===== src/rtl/mem_port_arbiter_pkg.sv =====
// Shared definitions for the instruction-fetch / load-store memory port arbiter.
package mem_port_arbiter_pkg;

    typedef enum logic [1:0] {
        IDLE     = 2'd0,
        BUSY_IF  = 2'd1,
        BUSY_LSU = 2'd2,
        DRAIN_IF = 2'd3
    } mem_arb_state_e;

    localparam int STARVE_LIMIT_DEFAULT = 4;

    localparam logic [3:0] IF_BE = 4'hF;

endpackage


===== src/rtl/mem_port_arbiter.sv =====
// Arbitrates one single-port memory bus between instruction fetch and load/store,
// favouring LSU but bounding how long a waiting fetch can be starved.
module mem_port_arbiter
    import mem_port_arbiter_pkg::*;
#(
    parameter int STARVE_LIMIT = STARVE_LIMIT_DEFAULT
) (
    input  logic        clk,
    input  logic        rst_sync,

    input  logic        if_req,
    input  logic [31:0] if_addr,
    output logic        if_gnt,
    output logic        if_rvalid,
    output logic [31:0] if_rdata,

    input  logic        lsu_req,
    input  logic        lsu_we,
    input  logic [3:0]  lsu_be,
    input  logic [31:0] lsu_addr,
    input  logic [31:0] lsu_wdata,
    output logic        lsu_gnt,
    output logic        lsu_rvalid,
    output logic [31:0] lsu_rdata,

    output logic        bus_req,
    output logic        bus_we,
    output logic [3:0]  bus_be,
    output logic [31:0] bus_addr,
    output logic [31:0] bus_wdata,
    input  logic        bus_ready,
    input  logic [31:0] bus_rdata,

    input  logic        flush,
    output logic        stall_req
);

    localparam int CNT_W = (STARVE_LIMIT < 1) ? 1 : $clog2(STARVE_LIMIT + 1);
    localparam logic [CNT_W-1:0] CNT_MAX = CNT_W'(STARVE_LIMIT);

    mem_arb_state_e   state_reg;
    logic [CNT_W-1:0] starve_cnt_reg;
    logic             bus_req_reg;
    logic             bus_we_reg;
    logic [3:0]       bus_be_reg;
    logic [31:0]      bus_addr_reg;
    logic [31:0]      bus_wdata_reg;

    logic             pick_lsu;
    logic             pick_if;
    logic             if_starved;

    // A starved fetch only wins if it is actually eligible (not being flushed).
    assign if_starved = if_req && !flush && (starve_cnt_reg == CNT_MAX);

    always_comb begin
        pick_lsu = 1'b0;
        pick_if  = 1'b0;
        if (state_reg == IDLE && !rst_sync) begin
            if (lsu_req && !if_starved) begin
                pick_lsu = 1'b1;
            end else if (if_req && !flush) begin
                pick_if = 1'b1;
            end
        end
    end

    always_ff @(posedge clk or posedge rst_sync) begin
        if (rst_sync) begin
            state_reg      <= IDLE;
            starve_cnt_reg <= '0;
            bus_req_reg    <= 1'b0;
            bus_we_reg     <= 1'b0;
            bus_be_reg     <= 4'h0;
            bus_addr_reg   <= 32'h0;
            bus_wdata_reg  <= 32'h0;
        end else begin
            case (state_reg)
                IDLE: begin
                    if (pick_lsu) begin
                        state_reg     <= BUSY_LSU;
                        bus_req_reg   <= 1'b1;
                        bus_we_reg    <= lsu_we;
                        bus_be_reg    <= lsu_be;
                        bus_addr_reg  <= lsu_addr;
                        bus_wdata_reg <= lsu_wdata;
                        if (if_req && starve_cnt_reg != CNT_MAX) begin
                            starve_cnt_reg <= starve_cnt_reg + 1'b1;
                        end
                    end else if (pick_if) begin
                        state_reg      <= BUSY_IF;
                        bus_req_reg    <= 1'b1;
                        bus_we_reg     <= 1'b0;
                        bus_be_reg     <= IF_BE;
                        bus_addr_reg   <= if_addr;
                        bus_wdata_reg  <= 32'h0;
                        starve_cnt_reg <= '0;
                    end
                end
                BUSY_IF: begin
                    if (bus_ready) begin
                        state_reg   <= IDLE;
                        bus_req_reg <= 1'b0;
                    end else if (flush) begin
                        // The bus cannot be aborted; finish it silently.
                        state_reg <= DRAIN_IF;
                    end
                end
                BUSY_LSU, DRAIN_IF: begin
                    if (bus_ready) begin
                        state_reg   <= IDLE;
                        bus_req_reg <= 1'b0;
                    end
                end
                default: begin
                    state_reg   <= IDLE;
                    bus_req_reg <= 1'b0;
                end
            endcase
        end
    end

    assign if_gnt     = pick_if;
    assign lsu_gnt    = pick_lsu;
    assign if_rvalid  = (state_reg == BUSY_IF) && bus_ready && !flush;
    assign lsu_rvalid = (state_reg == BUSY_LSU) && bus_ready;
    assign if_rdata   = bus_rdata;
    assign lsu_rdata  = bus_rdata;

    assign bus_req   = bus_req_reg;
    assign bus_we    = bus_we_reg;
    assign bus_be    = bus_be_reg;
    assign bus_addr  = bus_addr_reg;
    assign bus_wdata = bus_wdata_reg;

    assign stall_req = (lsu_req && !lsu_gnt) || ((state_reg == BUSY_LSU) && !bus_ready);

endmodule


===== config.mk =====
export PLATFORM = ihp-sg13g2
export DESIGN_NAME = mem_port_arbiter
export DESIGN_NICKNAME = d
export VERILOG_FILES = /design/src/rtl/mem_port_arbiter_pkg.sv /design/src/rtl/mem_port_arbiter.sv
export SDC_FILE = /design/constraint.sdc
export NUM_CORES = 1
export LEC_CHECK = 0
export ABC_AREA = 1
export BUFFER_PORTS_ARGS = -buffer_cell sg13g2_buf_2
export CORE_MARGIN = 17
export CORE_UTILIZATION = 44
export DETAILED_ROUTE_END_ITERATION = 12
export PLACE_DENSITY_LB_ADDON = 0.05
export SKIP_CTS_REPAIR_TIMING = 1
export SYNTH_ARGS = -nofsm -noshare
export SYNTH_HDL_FRONTEND = slang
export SYNTH_SLANG_ARGS = --single-unit
export TNS_END_PERCENT = 30

===== constraint.sdc =====
create_clock -name clk -period 2.85 [get_ports clk]
set_input_delay 0.4275 -clock clk [delete_from_list [all_inputs] [get_ports clk]]
set_output_delay 0.4275 -clock clk [all_outputs]
set_load 0.005 [all_outputs]

===== ihp-sg13g2_excerpts/config.mk =====
# Some lines of ihp-sg13g2/config.mk
# A value set with ?= is a default, which the design's own settings replace.
export DONT_USE_CELLS += \
sg13g2_lgcp_1 \
sg13g2_sighold \
sg13g2_slgcp_1 \
sg13g2_dfrbp_2
export CORE_MARGIN ?= 17.5
export PLACE_DENSITY ?= 0.65
export MIN_ROUTING_LAYER    ?= Metal2
export MAX_ROUTING_LAYER    ?= Metal5

===== ihp-sg13g2_excerpts/tech.lef =====
# Some lines of ihp-sg13g2/lef/sg13g2_tech.lef
LAYER Metal1
  TYPE ROUTING ;
  DIRECTION HORIZONTAL ;
  PITCH 0.42 ;
  WIDTH 0.16 ;
END Metal1
LAYER Metal2
  TYPE ROUTING ;
  DIRECTION VERTICAL ;
  PITCH 0.48 ;
  WIDTH 0.20 ;
END Metal2
LAYER Metal3
  TYPE ROUTING ;
  DIRECTION HORIZONTAL ;
  PITCH 0.42 ;
  WIDTH 0.20 ;
END Metal3
LAYER Metal4
  TYPE ROUTING ;
  DIRECTION VERTICAL ;
  PITCH 0.48 ;
  WIDTH 0.20 ;
END Metal4
LAYER Metal5
  TYPE ROUTING ;
  DIRECTION HORIZONTAL ;
  PITCH 0.42 ;
  WIDTH 0.20 ;
END Metal5
# Some lines of ihp-sg13g2/lef/sg13g2_stdcell.lef
SITE CoreSite
  CLASS CORE ;
  SIZE 0.48 BY 3.78 ;
END CoreSite

===== ihp-sg13g2_excerpts/setRC.tcl =====
# Some lines of ihp-sg13g2/setRC.tcl
# Resistance in kohm and capacitance in pF, per um of wire. Final timing uses extracted values instead.
set_layer_rc -layer Metal2 -resistance 2.53519E-03 -capacitance 1.69121E-04
set_layer_rc -layer Metal3 -resistance 1.54329E-03 -capacitance 1.82832E-04
set_layer_rc -layer Metal4 -resistance 6.31424E-04 -capacitance 1.66454E-04
set_layer_rc -layer Metal5 -resistance 6.84051E-04 -capacitance 8.57431E-05
set_wire_rc -signal -resistance 2.07259E-03 -capacitance 1.73072E-04
set_wire_rc -clock -resistance 2.48603E-03 -capacitance 1.44812E-04

===== ihp-sg13g2_excerpts/cells.lib =====
/* Excerpt of the cell library that the flow read, with its values unchanged. Cells: for some kinds
   of gate, the type with the most instances after synthesis of run 1. It also covers part of the
   worst setup path after layout of run 1. Delay tables are given for some arcs of that path. The
   other tables are samples, cut to their first index points. Everything else is left out. */
/* ihp-sg13g2/lib/sg13g2_stdcell_typ_1p20V_25C.lib */
library (sg13g2_stdcell_typ_1p20V_25C) {
  delay_model : table_lookup;
  capacitive_load_unit (1,pf);
  leakage_power_unit : "1pW";
  time_unit : "1ns";
  voltage_unit : "1V";
  input_threshold_pct_fall : 50;
  input_threshold_pct_rise : 50;
  nom_temperature : 25;
  nom_voltage : 1.2;
  output_threshold_pct_fall : 50;
  output_threshold_pct_rise : 50;
  slew_lower_threshold_pct_fall : 20;
  slew_lower_threshold_pct_rise : 20;
  slew_upper_threshold_pct_fall : 80;
  slew_upper_threshold_pct_rise : 80;
  operating_conditions (sg13g2_stdcell_typ_1p20V_25C) {
    process : 1;
    temperature : 25;
    voltage : 1.2;
  }
  lu_table_template (TIMING_DELAY_7x7ds1) {
    variable_1 : input_net_transition;
    variable_2 : total_output_net_capacitance;
  }
  power_lut_template (passive_POWER_7x1ds1) {
    variable_1 : input_transition_time;
  }
  cell (sg13g2_buf_1) {
    area : 7.2576;
    cell_leakage_power : 110.317;
    pin (X) {
      direction : "output";
      function : "A";
    }
    pin (A) {
      direction : "input";
      capacitance : 0.00226339;
      rise_capacitance : 0.00229273;
      fall_capacitance : 0.00223405;
    }
  }
  cell (sg13g2_dfrbpq_1) {
    area : 48.9888;
    cell_leakage_power : 510.516;
    pin (Q) {
      direction : "output";
      function : "IQ";
      timing () {
        related_pin : "CLK";
        timing_sense : non_unate;
        timing_type : rising_edge;
        cell_fall (TIMING_DELAY_7x7ds1) {
          index_1 ("0.0186, 0.0966, 0.174, 0.3294, 0.6408, 1.263, 2.5074");
          index_2 ("0.001, 0.0234, 0.039, 0.0648, 0.108, 0.18, 0.3");
          values ( \
            "0.154285, 0.209118, 0.243731, 0.300859, 0.396453, 0.555453, 0.820278", \
            "0.191894, 0.246853, 0.281603, 0.338701, 0.434144, 0.593605, 0.857955", \
            "0.217177, 0.272107, 0.306819, 0.363899, 0.459339, 0.618299, 0.883161", \
            "0.253708, 0.308658, 0.343414, 0.400468, 0.495945, 0.654813, 0.919667", \
            "0.304544, 0.359502, 0.394272, 0.451322, 0.546755, 0.705678, 0.97054", \
            "0.373717, 0.428682, 0.463415, 0.520528, 0.615938, 0.774976, 1.03977", \
            "0.460282, 0.51517, 0.549932, 0.607023, 0.702482, 0.861511, 1.12629" \
          );
        }
      }
    }
    pin (CLK) {
      direction : "input";
      capacitance : 0.00276968;
      rise_capacitance : 0.00296935;
      fall_capacitance : 0.00253673;
      internal_power () {
        rise_power (passive_POWER_7x1ds1) {
          index_1 ("0.0186, 0.0966, 0.174");
          values ( \
            "0.0110468, 0.0106605, 0.0106869" \
          );
        }
      }
    }
    pin (D) {
      direction : "input";
      capacitance : 0.00141962;
      rise_capacitance : 0.00140953;
      fall_capacitance : 0.00142972;
    }
    pin (RESET_B) {
      direction : "input";
      capacitance : 0.00508666;
      rise_capacitance : 0.00509659;
      fall_capacitance : 0.00507838;
    }
    ff (IQ,IQN) {
      clear : "RESET_B'";
      clocked_on : "CLK";
      next_state : "D";
    }
  }
  cell (sg13g2_inv_1) {
    area : 5.4432;
    cell_leakage_power : 63.0032;
    pin (Y) {
      direction : "output";
      function : "!(A)";
    }
    pin (A) {
      direction : "input";
      capacitance : 0.00286745;
      rise_capacitance : 0.0029192;
      fall_capacitance : 0.00281571;
    }
  }
  cell (sg13g2_nand2_1) {
    area : 7.2576;
    cell_leakage_power : 81.2456;
    pin (Y) {
      direction : "output";
      function : "!(A*B)";
    }
    pin (A) {
      direction : "input";
      capacitance : 0.00288593;
      rise_capacitance : 0.00292764;
      fall_capacitance : 0.00284422;
    }
    pin (B) {
      direction : "input";
      capacitance : 0.00297812;
      rise_capacitance : 0.00309603;
      fall_capacitance : 0.0028602;
    }
  }
  cell (sg13g2_nor3_2) {
    area : 16.3296;
    pin (Y) {
      direction : "output";
      function : "!(A+B+C)";
      timing () {
        related_pin : "B";
        timing_sense : negative_unate;
        timing_type : combinational;
        cell_rise (TIMING_DELAY_7x7ds1) {
          index_1 ("0.0186, 0.0966, 0.174, 0.3294, 0.6408, 1.263, 2.5074");
          index_2 ("0.001, 0.0468, 0.078, 0.1296, 0.216, 0.36, 0.6");
          values ( \
            "0.0646975, 0.269395, 0.406645, 0.633352, 1.01275, 1.64505, 2.69874", \
            "0.0892436, 0.298488, 0.43628, 0.663492, 1.04352, 1.67575, 2.72967", \
            "0.103805, 0.324675, 0.46273, 0.689967, 1.07028, 1.70316, 2.75697", \
            "0.121817, 0.374676, 0.516109, 0.744561, 1.12484, 1.75806, 2.81241", \
            "0.144463, 0.459076, 0.61494, 0.853322, 1.23753, 1.87139, 2.92623", \
            "0.178861, 0.584793, 0.771326, 1.04058, 1.44919, 2.09473, 3.1501", \
            "0.233236, 0.762208, 1.00207, 1.33103, 1.8054, 2.50736, 3.5984" \
          );
        }
      }
    }
    pin (A) {
      direction : "input";
      capacitance : 0.00575969;
      rise_capacitance : 0.00569391;
      fall_capacitance : 0.00582547;
    }
    pin (B) {
      direction : "input";
      capacitance : 0.0057518;
      rise_capacitance : 0.00575015;
      fall_capacitance : 0.00575344;
    }
    pin (C) {
      direction : "input";
      capacitance : 0.00557185;
      rise_capacitance : 0.00574315;
      fall_capacitance : 0.00540054;
    }
  }
  cell (sg13g2_o21ai_1) {
    area : 9.072;
    pin (Y) {
      direction : "output";
      function : "!((A1+A2)*B1)";
      timing () {
        related_pin : "A2";
        timing_sense : negative_unate;
        timing_type : combinational;
        cell_fall (TIMING_DELAY_7x7ds1) {
          index_1 ("0.0186, 0.0966, 0.174, 0.3294, 0.6408, 1.263, 2.5074");
          index_2 ("0.001, 0.0234, 0.039, 0.0648, 0.108, 0.18, 0.3");
          values ( \
            "0.0393224, 0.133673, 0.19786, 0.304057, 0.481726, 0.777599, 1.27088", \
            "0.0625656, 0.168741, 0.233757, 0.340186, 0.518086, 0.81456, 1.30742", \
            "0.0752713, 0.197652, 0.26575, 0.373535, 0.551716, 0.848064, 1.34173", \
            "0.0903018, 0.244209, 0.320506, 0.435625, 0.617644, 0.914489, 1.40805", \
            "0.105905, 0.314431, 0.408094, 0.540585, 0.739224, 1.04678, 1.54334", \
            "0.119384, 0.412472, 0.536391, 0.703169, 0.938571, 1.28172, 1.80436", \
            "0.127418, 0.532428, 0.707497, 0.935265, 1.23622, 1.65535, 2.25106" \
          );
        }
      }
    }
    pin (A1) {
      direction : "input";
      capacitance : 0.00337155;
      rise_capacitance : 0.00346418;
      fall_capacitance : 0.00327892;
    }
    pin (A2) {
      direction : "input";
      capacitance : 0.0033406;
      rise_capacitance : 0.00352754;
      fall_capacitance : 0.00315366;
    }
    pin (B1) {
      direction : "input";
      capacitance : 0.00320963;
      rise_capacitance : 0.00329962;
      fall_capacitance : 0.00311964;
    }
  }
}

## Use of the excerpt's cells after synthesis of run 1

Instances and area:

| library cell | number | total area (um^2) |
|---|---|---|
| nand2_1 | 146 | 1059.6 |
| dfrbpq_1 | 75 | 3674.2 |
| buf_1 | 66 | 479.0 |
| inv_1 | 50 | 272.2 |
| o21ai_1 | 37 | 335.7 |
| nor3_2 | 1 | 16.3 |
| types not in the excerpt (17) | 81 | 878.0 |
| total | 456 | 6714.9 |

## Cell delays on the worst setup path of the routed design of run 1

Extracted parasitics: loads include the wires, and delays are computed at the effective capacitance, not at the whole load.

| start of the path | value |
|---|---|
| kind | register to output |
| launch clock arrival | 0.3320 ns |

Arcs:

| library cell | pins | transitions | input wire delay (ns) | slew at the input (ns) | fanout | load capacitance (pF) | cell delay (ns) | arrival at the output (ns) |
|---|---|---|---|---|---|---|---|---|
| dfrbpq_1 | CLK->Q | rise->fall | 0.0000 | 0.0332 | 6 | 0.0271 | 0.2241 | 0.5561 |
| nor2_2 | B->Y | fall->rise | 0.0005 | 0.0887 | 4 | 0.0244 | 0.1327 | 0.6893 |
| nand2_2 | A->Y | rise->fall | 0.0002 | 0.1199 | 3 | 0.0138 | 0.0882 | 0.7777 |
| nor3_2 | B->Y | fall->rise | 0.0001 | 0.0667 | 2 | 0.0076 | 0.1099 | 0.8877 |
| buf_1 | A->X | rise->rise | 0.0001 | 0.0858 | 8 | 0.0359 | 0.1790 | 1.0668 |
| o21ai_1 | A2->Y | rise->fall | 0.0008 | 0.1518 | 1 | 0.0052 | 0.0939 | 1.1615 |
| buf_2 | A->X | fall->fall | 0.0001 | 0.0551 | 1 | 0.0073 | 0.0866 | 1.2482 |

| end of the path | value |
|---|---|
| arrival time | 1.2482 ns |
| required time | 2.4225 ns |
| path slack | 1.1743 ns |

==> impl_metrics.toml, run 1 <==
[setup_path]
worstSetupPathType = "reg -> out"
r2r_start = "state_reg[0]"
endpoint_kind = "primary output"
r2r_cells = 9
arrival_ns = 1.25
slowest_stage = "dfrbpq_1"
critPathMaxStageDelay_ns = 0.22
rr_endpoint = "bus_addr[11]"
critPathRequiredTime_ns = 2.42
crit_chain = "nor2_2, nand2_2, nor3_2, buf_1, o21ai_1, buf_2"
worstSetupStartpointType = "flip-flop"
r2r_slack_ns = 1.41
cp_max_fo = 8

[clock_tree]
cts_root_buf = "buf_4"
clkSinkCount = 75
clk_pin_slew_ns = 0.03
clk_latency_ns = 0.33
cts_tree = "built"
clk_path_buf_depth = 2
cts_buffers = 17
htreeDepth = 4

[synthesis]
synth_cells = 456
syn_area_per_cell_um2 = 14.7
syn_area_um2 = 6720
synth_warnings = 1
yosys_register_bits = 75
yosysSeqAreaShare_pct = 54.7
syn_nets = 595
ys_types = 23

[detailed_routing]
ant_nets = 0
drc = 0
drtPass1Iterations = 4
route.metal3.wl_mm = 7.20
metal4_length_um = 101
viasPerCell = 5.15
routed.top_layer = "Metal4"
vias = 3148
drt-metal2-wl_mm = 7.79
wl_mm = 15.1
drtIter0Drc = 97
routedWlPerCell_um = 24.7

[placed_design]
gp_congestion = 0.544
placed_area_um2 = 7860
dp_hpwl_mm = 12.4
numPortBuffers = 181

[sta]
max_freq_mhz = 597
drv_fanout = 1
fin_crit_ns = 1.68
tns_ns = 0
maxSlewViolCount = 0
clock_skew_ns = 0.00365
rsz0062_at_grt = "no"
period_share_pct = 58.8
slew_headroom_pct = 86.7
tightest_slew_ns = 0.333
hold_violations = 0
setup_viol = 0

[floorplanning]
fp.coreArea_um2 = 14900
taps = 0
die_w_um = 158
ios = 278
initial_utilization_pct = 45.2
dieArea_um2 = 24800
die_h_um = 158
num_rows = 32

[run_status]
failed_checks = "fanout limit"
outcome = "complete, but fails checks"

[global_routing]
grt_max_degree = 17
antenna_found_initial = 0
grt_overflow = 0
grt_pass1_vias = 3472
grt_use_total_pct = 8.08
grt_pass1_wl_mm = 22.3

[worst_hold_path]
hp-class = "in -> reg"
holdPathStages = 3
worstHoldStart = "lsu_be[1]"
worstHoldEndpoint = "bus_be[1]"

[pwr]
powerDensity_nw_per_um2 = 460
finalPower_w = 0.00381
peakVddDrop_uv = 11300
leakage_nw = 456

[finish]
layout-drive-gt1-share_pct = 33.9
fin_area_um2 = 8280
area_delta_synth_final_pct = 23.3
diodes = 0
fin_nets = 747

[run]
max-cap-violations = 0
==> placed cells by master, fill, tap and decap left out, drive strengths merged <==
cell type and n:
nor3 4, nand2b 2, nand3b 1, o21ai 37
buf 234, nor2b 3, nor2 5, a21oi 3
nand3 39, nand2 147, dfrbpq 75, nand4 1
a22oi 4, inv 56
==> synth_stat cells <==
master / number / share of area (%)
buf_8: 5 / 1.8
inv_2: 1 / 0.11
nor3_1: 3 / 0.41
buf_1: 66 / 7.1
a21oi_2: 1 / 0.22
nor2b_1: 1 / 0.14
nor2b_2: 2 / 0.38
inv_1: 50 / 4.1
a22oi_1: 4 / 0.65
nand2_1: 146 / 16
nand3_1: 39 / 5.3
nor3_2: 1 / 0.24
a21oi_1: 2 / 0.27
nand2b_1: 2 / 0.27
buf_2: 5 / 0.68
o21ai_1: 37 / 5.0
nor2_2: 3 / 0.49
buf_4: 8 / 1.7
dfrbpq_1: 75 / 55
nand3b_1: 1 / 0.19
nor2_1: 2 / 0.22
nand4_1: 1 / 0.16
nand2_2: 1 / 0.16
==> power breakdown <==
group / total (W) / internal (W) / switching, W
sequential: 0.00223 / 0.00207 / 0.000161
clock: 0.000701 / 0.000428 / 0.000273
combinational: 0.000871 / 0.000451 / 0.000421
total: 0.00381 / 0.00295 / 0.000855
==> kinds of logic after synthesis <==
logic type	count (synthesis)	synth area share (%)
flops	75	54.7
simple gates	202	23.7
compound gates	44	6.13
buf+inv	135	15.5
==> layer usage <==
| layer | vias up | track usage, % |
|---|---|---|
| Metal5 | - | 0 |
| Metal1 | 1713 | - |
| Metal3 | 27 | 13.8 |
| Metal4 | 0 | 0.148 |
| Metal2 | 1408 | 18.9 |
==> layout make-up <==
| type | instances | area (um2) |
|---|---|---|
| Inverter | 51 | 279 |
| Multi-Input combinational cell | 246 | 2000 |
| Clock buffer | 17 | 392 |
| Sequential cell | 75 | 3670 |
| Fill cell | 872 | 6580 |
| Timing Repair Buffer | 217 | 1900 |
| Clock inverter | 5 | 27.2 |
==> critical path: cells and delay by family, from the launching register on <==
| kind | cells | cell delay, ns |
|---|---|---|
| and+or+nand+nor | 3 | 0.33 |
| AOI/OAI and AO/OA | 1 | 0.09 |
| DFF | 1 | 0.22 |
| buffers and inverters | 2 | 0.27 |
==> worst max path at each step <==
stage / startpoint / to / slack [ns]
global route: state_reg[0] / stall_req / 1.04
CTS: state_reg[0] / stall_req / 1.15
floorplan: rst_sync / stall_req / 0.28
finish: state_reg[0] / stall_req / 1.17
detailed placement: rst_sync / bus_wdata[6] / 1.15
global placement: rst_sync / bus_wdata[5] / 1.19
==> stage by stage <==
step	util (%)	instances	setup slack (ns)	hold slack (ns)
3_3_place_gp	52.9	589	1.19	0.278
4_1_cts	55.7	611	1.15	0.250
2_1_floorplan	-	456	0.277	0.275
5_1_grt	55.7	611	1.04	0.228
6_report	55.7	611	1.17	0.260
3_5_place_dp	52.9	589	1.15	0.281
Note: power is estimated with default switching activity, not from simulation.
==> inputs of run 2 (changes only) <==
--- a/config.mk
+++ b/config.mk
@@ -5,7 +5,7 @@
 export SDC_FILE = /design/constraint.sdc
 export NUM_CORES = 1
 export LEC_CHECK = 0
-export ABC_AREA = 1
+export ABC_AREA = 0
 export BUFFER_PORTS_ARGS = -buffer_cell sg13g2_buf_2
 export CORE_MARGIN = 17
 export CORE_UTILIZATION = 44
==> constraint.sdc (replaced) <==
create_clock -name clk -period 1.64 [get_ports clk]
set_input_delay 0.246 -clock clk [delete_from_list [all_inputs] [get_ports clk]]
set_output_delay 0.246 -clock clk [all_outputs]
set_load 0.005 [all_outputs]
==> run 2 against run 1 <==
Largest power group unchanged. Power increased by 49%. Die area increased by 1.2%. Register-to-register slack got worse by 1.1 ns. The run still ends with fanout limit unresolved. Wire length increased by 7.4%. Utilization increased by 1.2 points.
==> impl_metrics.toml, run 2 <==
[global_routing]
antenna_found_initial = 0
grt_pass1_vias = 3696
grt_overflow = 0
grt_pass1_wl_mm = 24.8
grt_use_total_pct = 8.61
grt_max_degree = 17

[detailed_routing]
drtIter0Drc = 176
routedWlPerCell_um = 26.3
ant_nets = 0
drtPass1Iterations = 4
viasPerCell = 5.53
drt-metal2-wl_mm = 8.40
vias = 3398
metal4_length_um = 211
drc = 0
wl_mm = 16.2
route.metal3.wl_mm = 7.59

[setup_path]
cp_max_fo = 8
critPathRequiredTime_ns = 1.39
worstSetupStartpointType = "flip-flop"
arrival_ns = 1.25
endpoint_kind = "primary output"
worstSetupPathType = "reg -> out"

[sta]
setup_ws_ns = 0.146
fin_crit_ns = 1.49
period_share_pct = 91.1
max_freq_mhz = 669
maxSlewViolCount = 0
clock_skew_ns = 0.00330
drv_fanout = 1
tightest_slew_ns = 0.255
slew_headroom_pct = 89.8
setup_viol = 0
rsz0062_at_grt = "no"
hold_violations = 0

[clock_tree]
clkSinkCount = 75
clk_pin_slew_ns = 0.03
htreeDepth = 4
cts_root_buf = "buf_4"
clk_latency_ns = 0.33
cts_tree = "built"
clk_path_buf_depth = 2
cts_buffers = 17

[floorplanning]
die_h_um = 159
ios = 278
num_rows = 32
taps = 0
dieArea_um2 = 25100
initial_utilization_pct = 45.5
fp.coreArea_um2 = 15000
die_w_um = 159

[finish]
diodes = 0
num-fill-cells = 879
fin_nets = 751
final_cell_mix = "buf_2 (188), dfrbpq_1 (75), nand2_1 (68)"
layout-drive-gt1-share_pct = 34.1
layout_commonest_cell = "buf_2"
final_cells = 615
area_delta_synth_final_pct = 25.0

[synthesis]
synth_area_leaders = "dfrbpq_1 (54%), buf_1 (8.9%), nand3_1 (8.8%)"
synth_flop_cell = "dfrbpq_1"
synth_warnings = 1
yosys_register_bits = 75
synth.most_common_cell = "buf_1"
yosysTopAreaCellShare_pct = 53.9
ys_types = 21
synth_cells = 451
yosysSeqAreaShare_pct = 53.9
synthTopCellsByCount = "buf_1 (84), dfrbpq_1 (75), nand2_1 (68)"
syn_area_per_cell_um2 = 15.1
yosys.area.top_type = "dfrbpq_1"
syn_area_um2 = 6820
syn_nets = 590

[worst_hold_path]
hp-class = "in -> reg"

[placed_design]
dp_cells = 590
dp_slack_ns = 0.197
dp_hpwl_mm = 13.1
gp_congestion = 0.571
numPortBuffers = 181

[pwr]
peakVddDrop_uv = 7010
finalPower_w = 0.00568
leakage_nw = 446
powerDensity_nw_per_um2 = 667

[run_status]
failed_checks = "fanout limit"
outcome = "complete, but fails checks"

[run]
max-cap-violations = 0
==> run 2: through the flow <==
step                TNS (ns)  utilization [%]  hold WS [ns]  instance area (um2)
finish                     0             56.9        0.0822                 8520
global route               0             56.9        0.0543                 8520
CTS                   -0.103             56.7        0.0641                 8490
detailed placement         0             53.9         0.276                 8070
global placement           0             53.9         0.270                 8070
floorplan                  0                -         0.270                 6820
==> run 2: final cells by class <==
| class | instances | area [um2] | area share [%] |
|---|---|---|---|
| clock buffer | 17 | 392 | 4.60 |
| clock inverter | 5 | 27.2 | 0.319 |
| inverter | 49 | 269 | 3.15 |
| multi-input combinational | 231 | 2080 | 24.5 |
| sequential | 75 | 3670 | 43.1 |
| timing repair buffer | 238 | 2080 | 24.4 |
==> run 2: cell families after synthesis <==
group	after synthesis	synth area share (%)
AOI/OAI and AO/OA	49	6.81
buffers and inverters	145	15.6
DFF	75	53.9
and+or+nand+nor	182	23.7
==> run 2: power breakdown <==
group / switching (W) / internal (W)
registers: 0.000204 / 0.00320
logic: 0.000528 / 0.000531
clock network: 0.000478 / 0.000743
==> run 2: final timing paths <==
| kind | start | to | slack (ns) | depth (start not counted) |
|---|---|---|---|---|
| max | state_reg[0] | if_gnt | 0.15 | 4 |
| min | lsu_be[1] | bus_be[1] | 0.08 | 3 |
| min reg2reg | bus_we | bus_we | 0.28 | 2 |
| max reg2reg | starve_cnt_reg[1] | bus_addr[30] | 0.27 | 7 |
| max in group asynchronous | rst_sync | bus_wdata[24] | 0.98 | 4 |
| min in group asynchronous | rst_sync | bus_wdata[0] | 0.16 | 2 |
==> run 2: worst max-delay path, stage by stage, from the launching register on <==
cell,delay (ns)
dfrbpq_1,0.22
nor3_2,0.23
and2_2,0.23
and2_1,0.15
buf_2,0.10
==> run 2: routing by layer <==
layer   vias to the layer above  global-route usage (%)  share of wire, %
Metal5                        -                       0                 0
Metal4                        0                   0.160               1.3
Metal3                       55                    14.2                47
Metal2                     1526                    20.9                52
Metal1                     1817                       -                 -
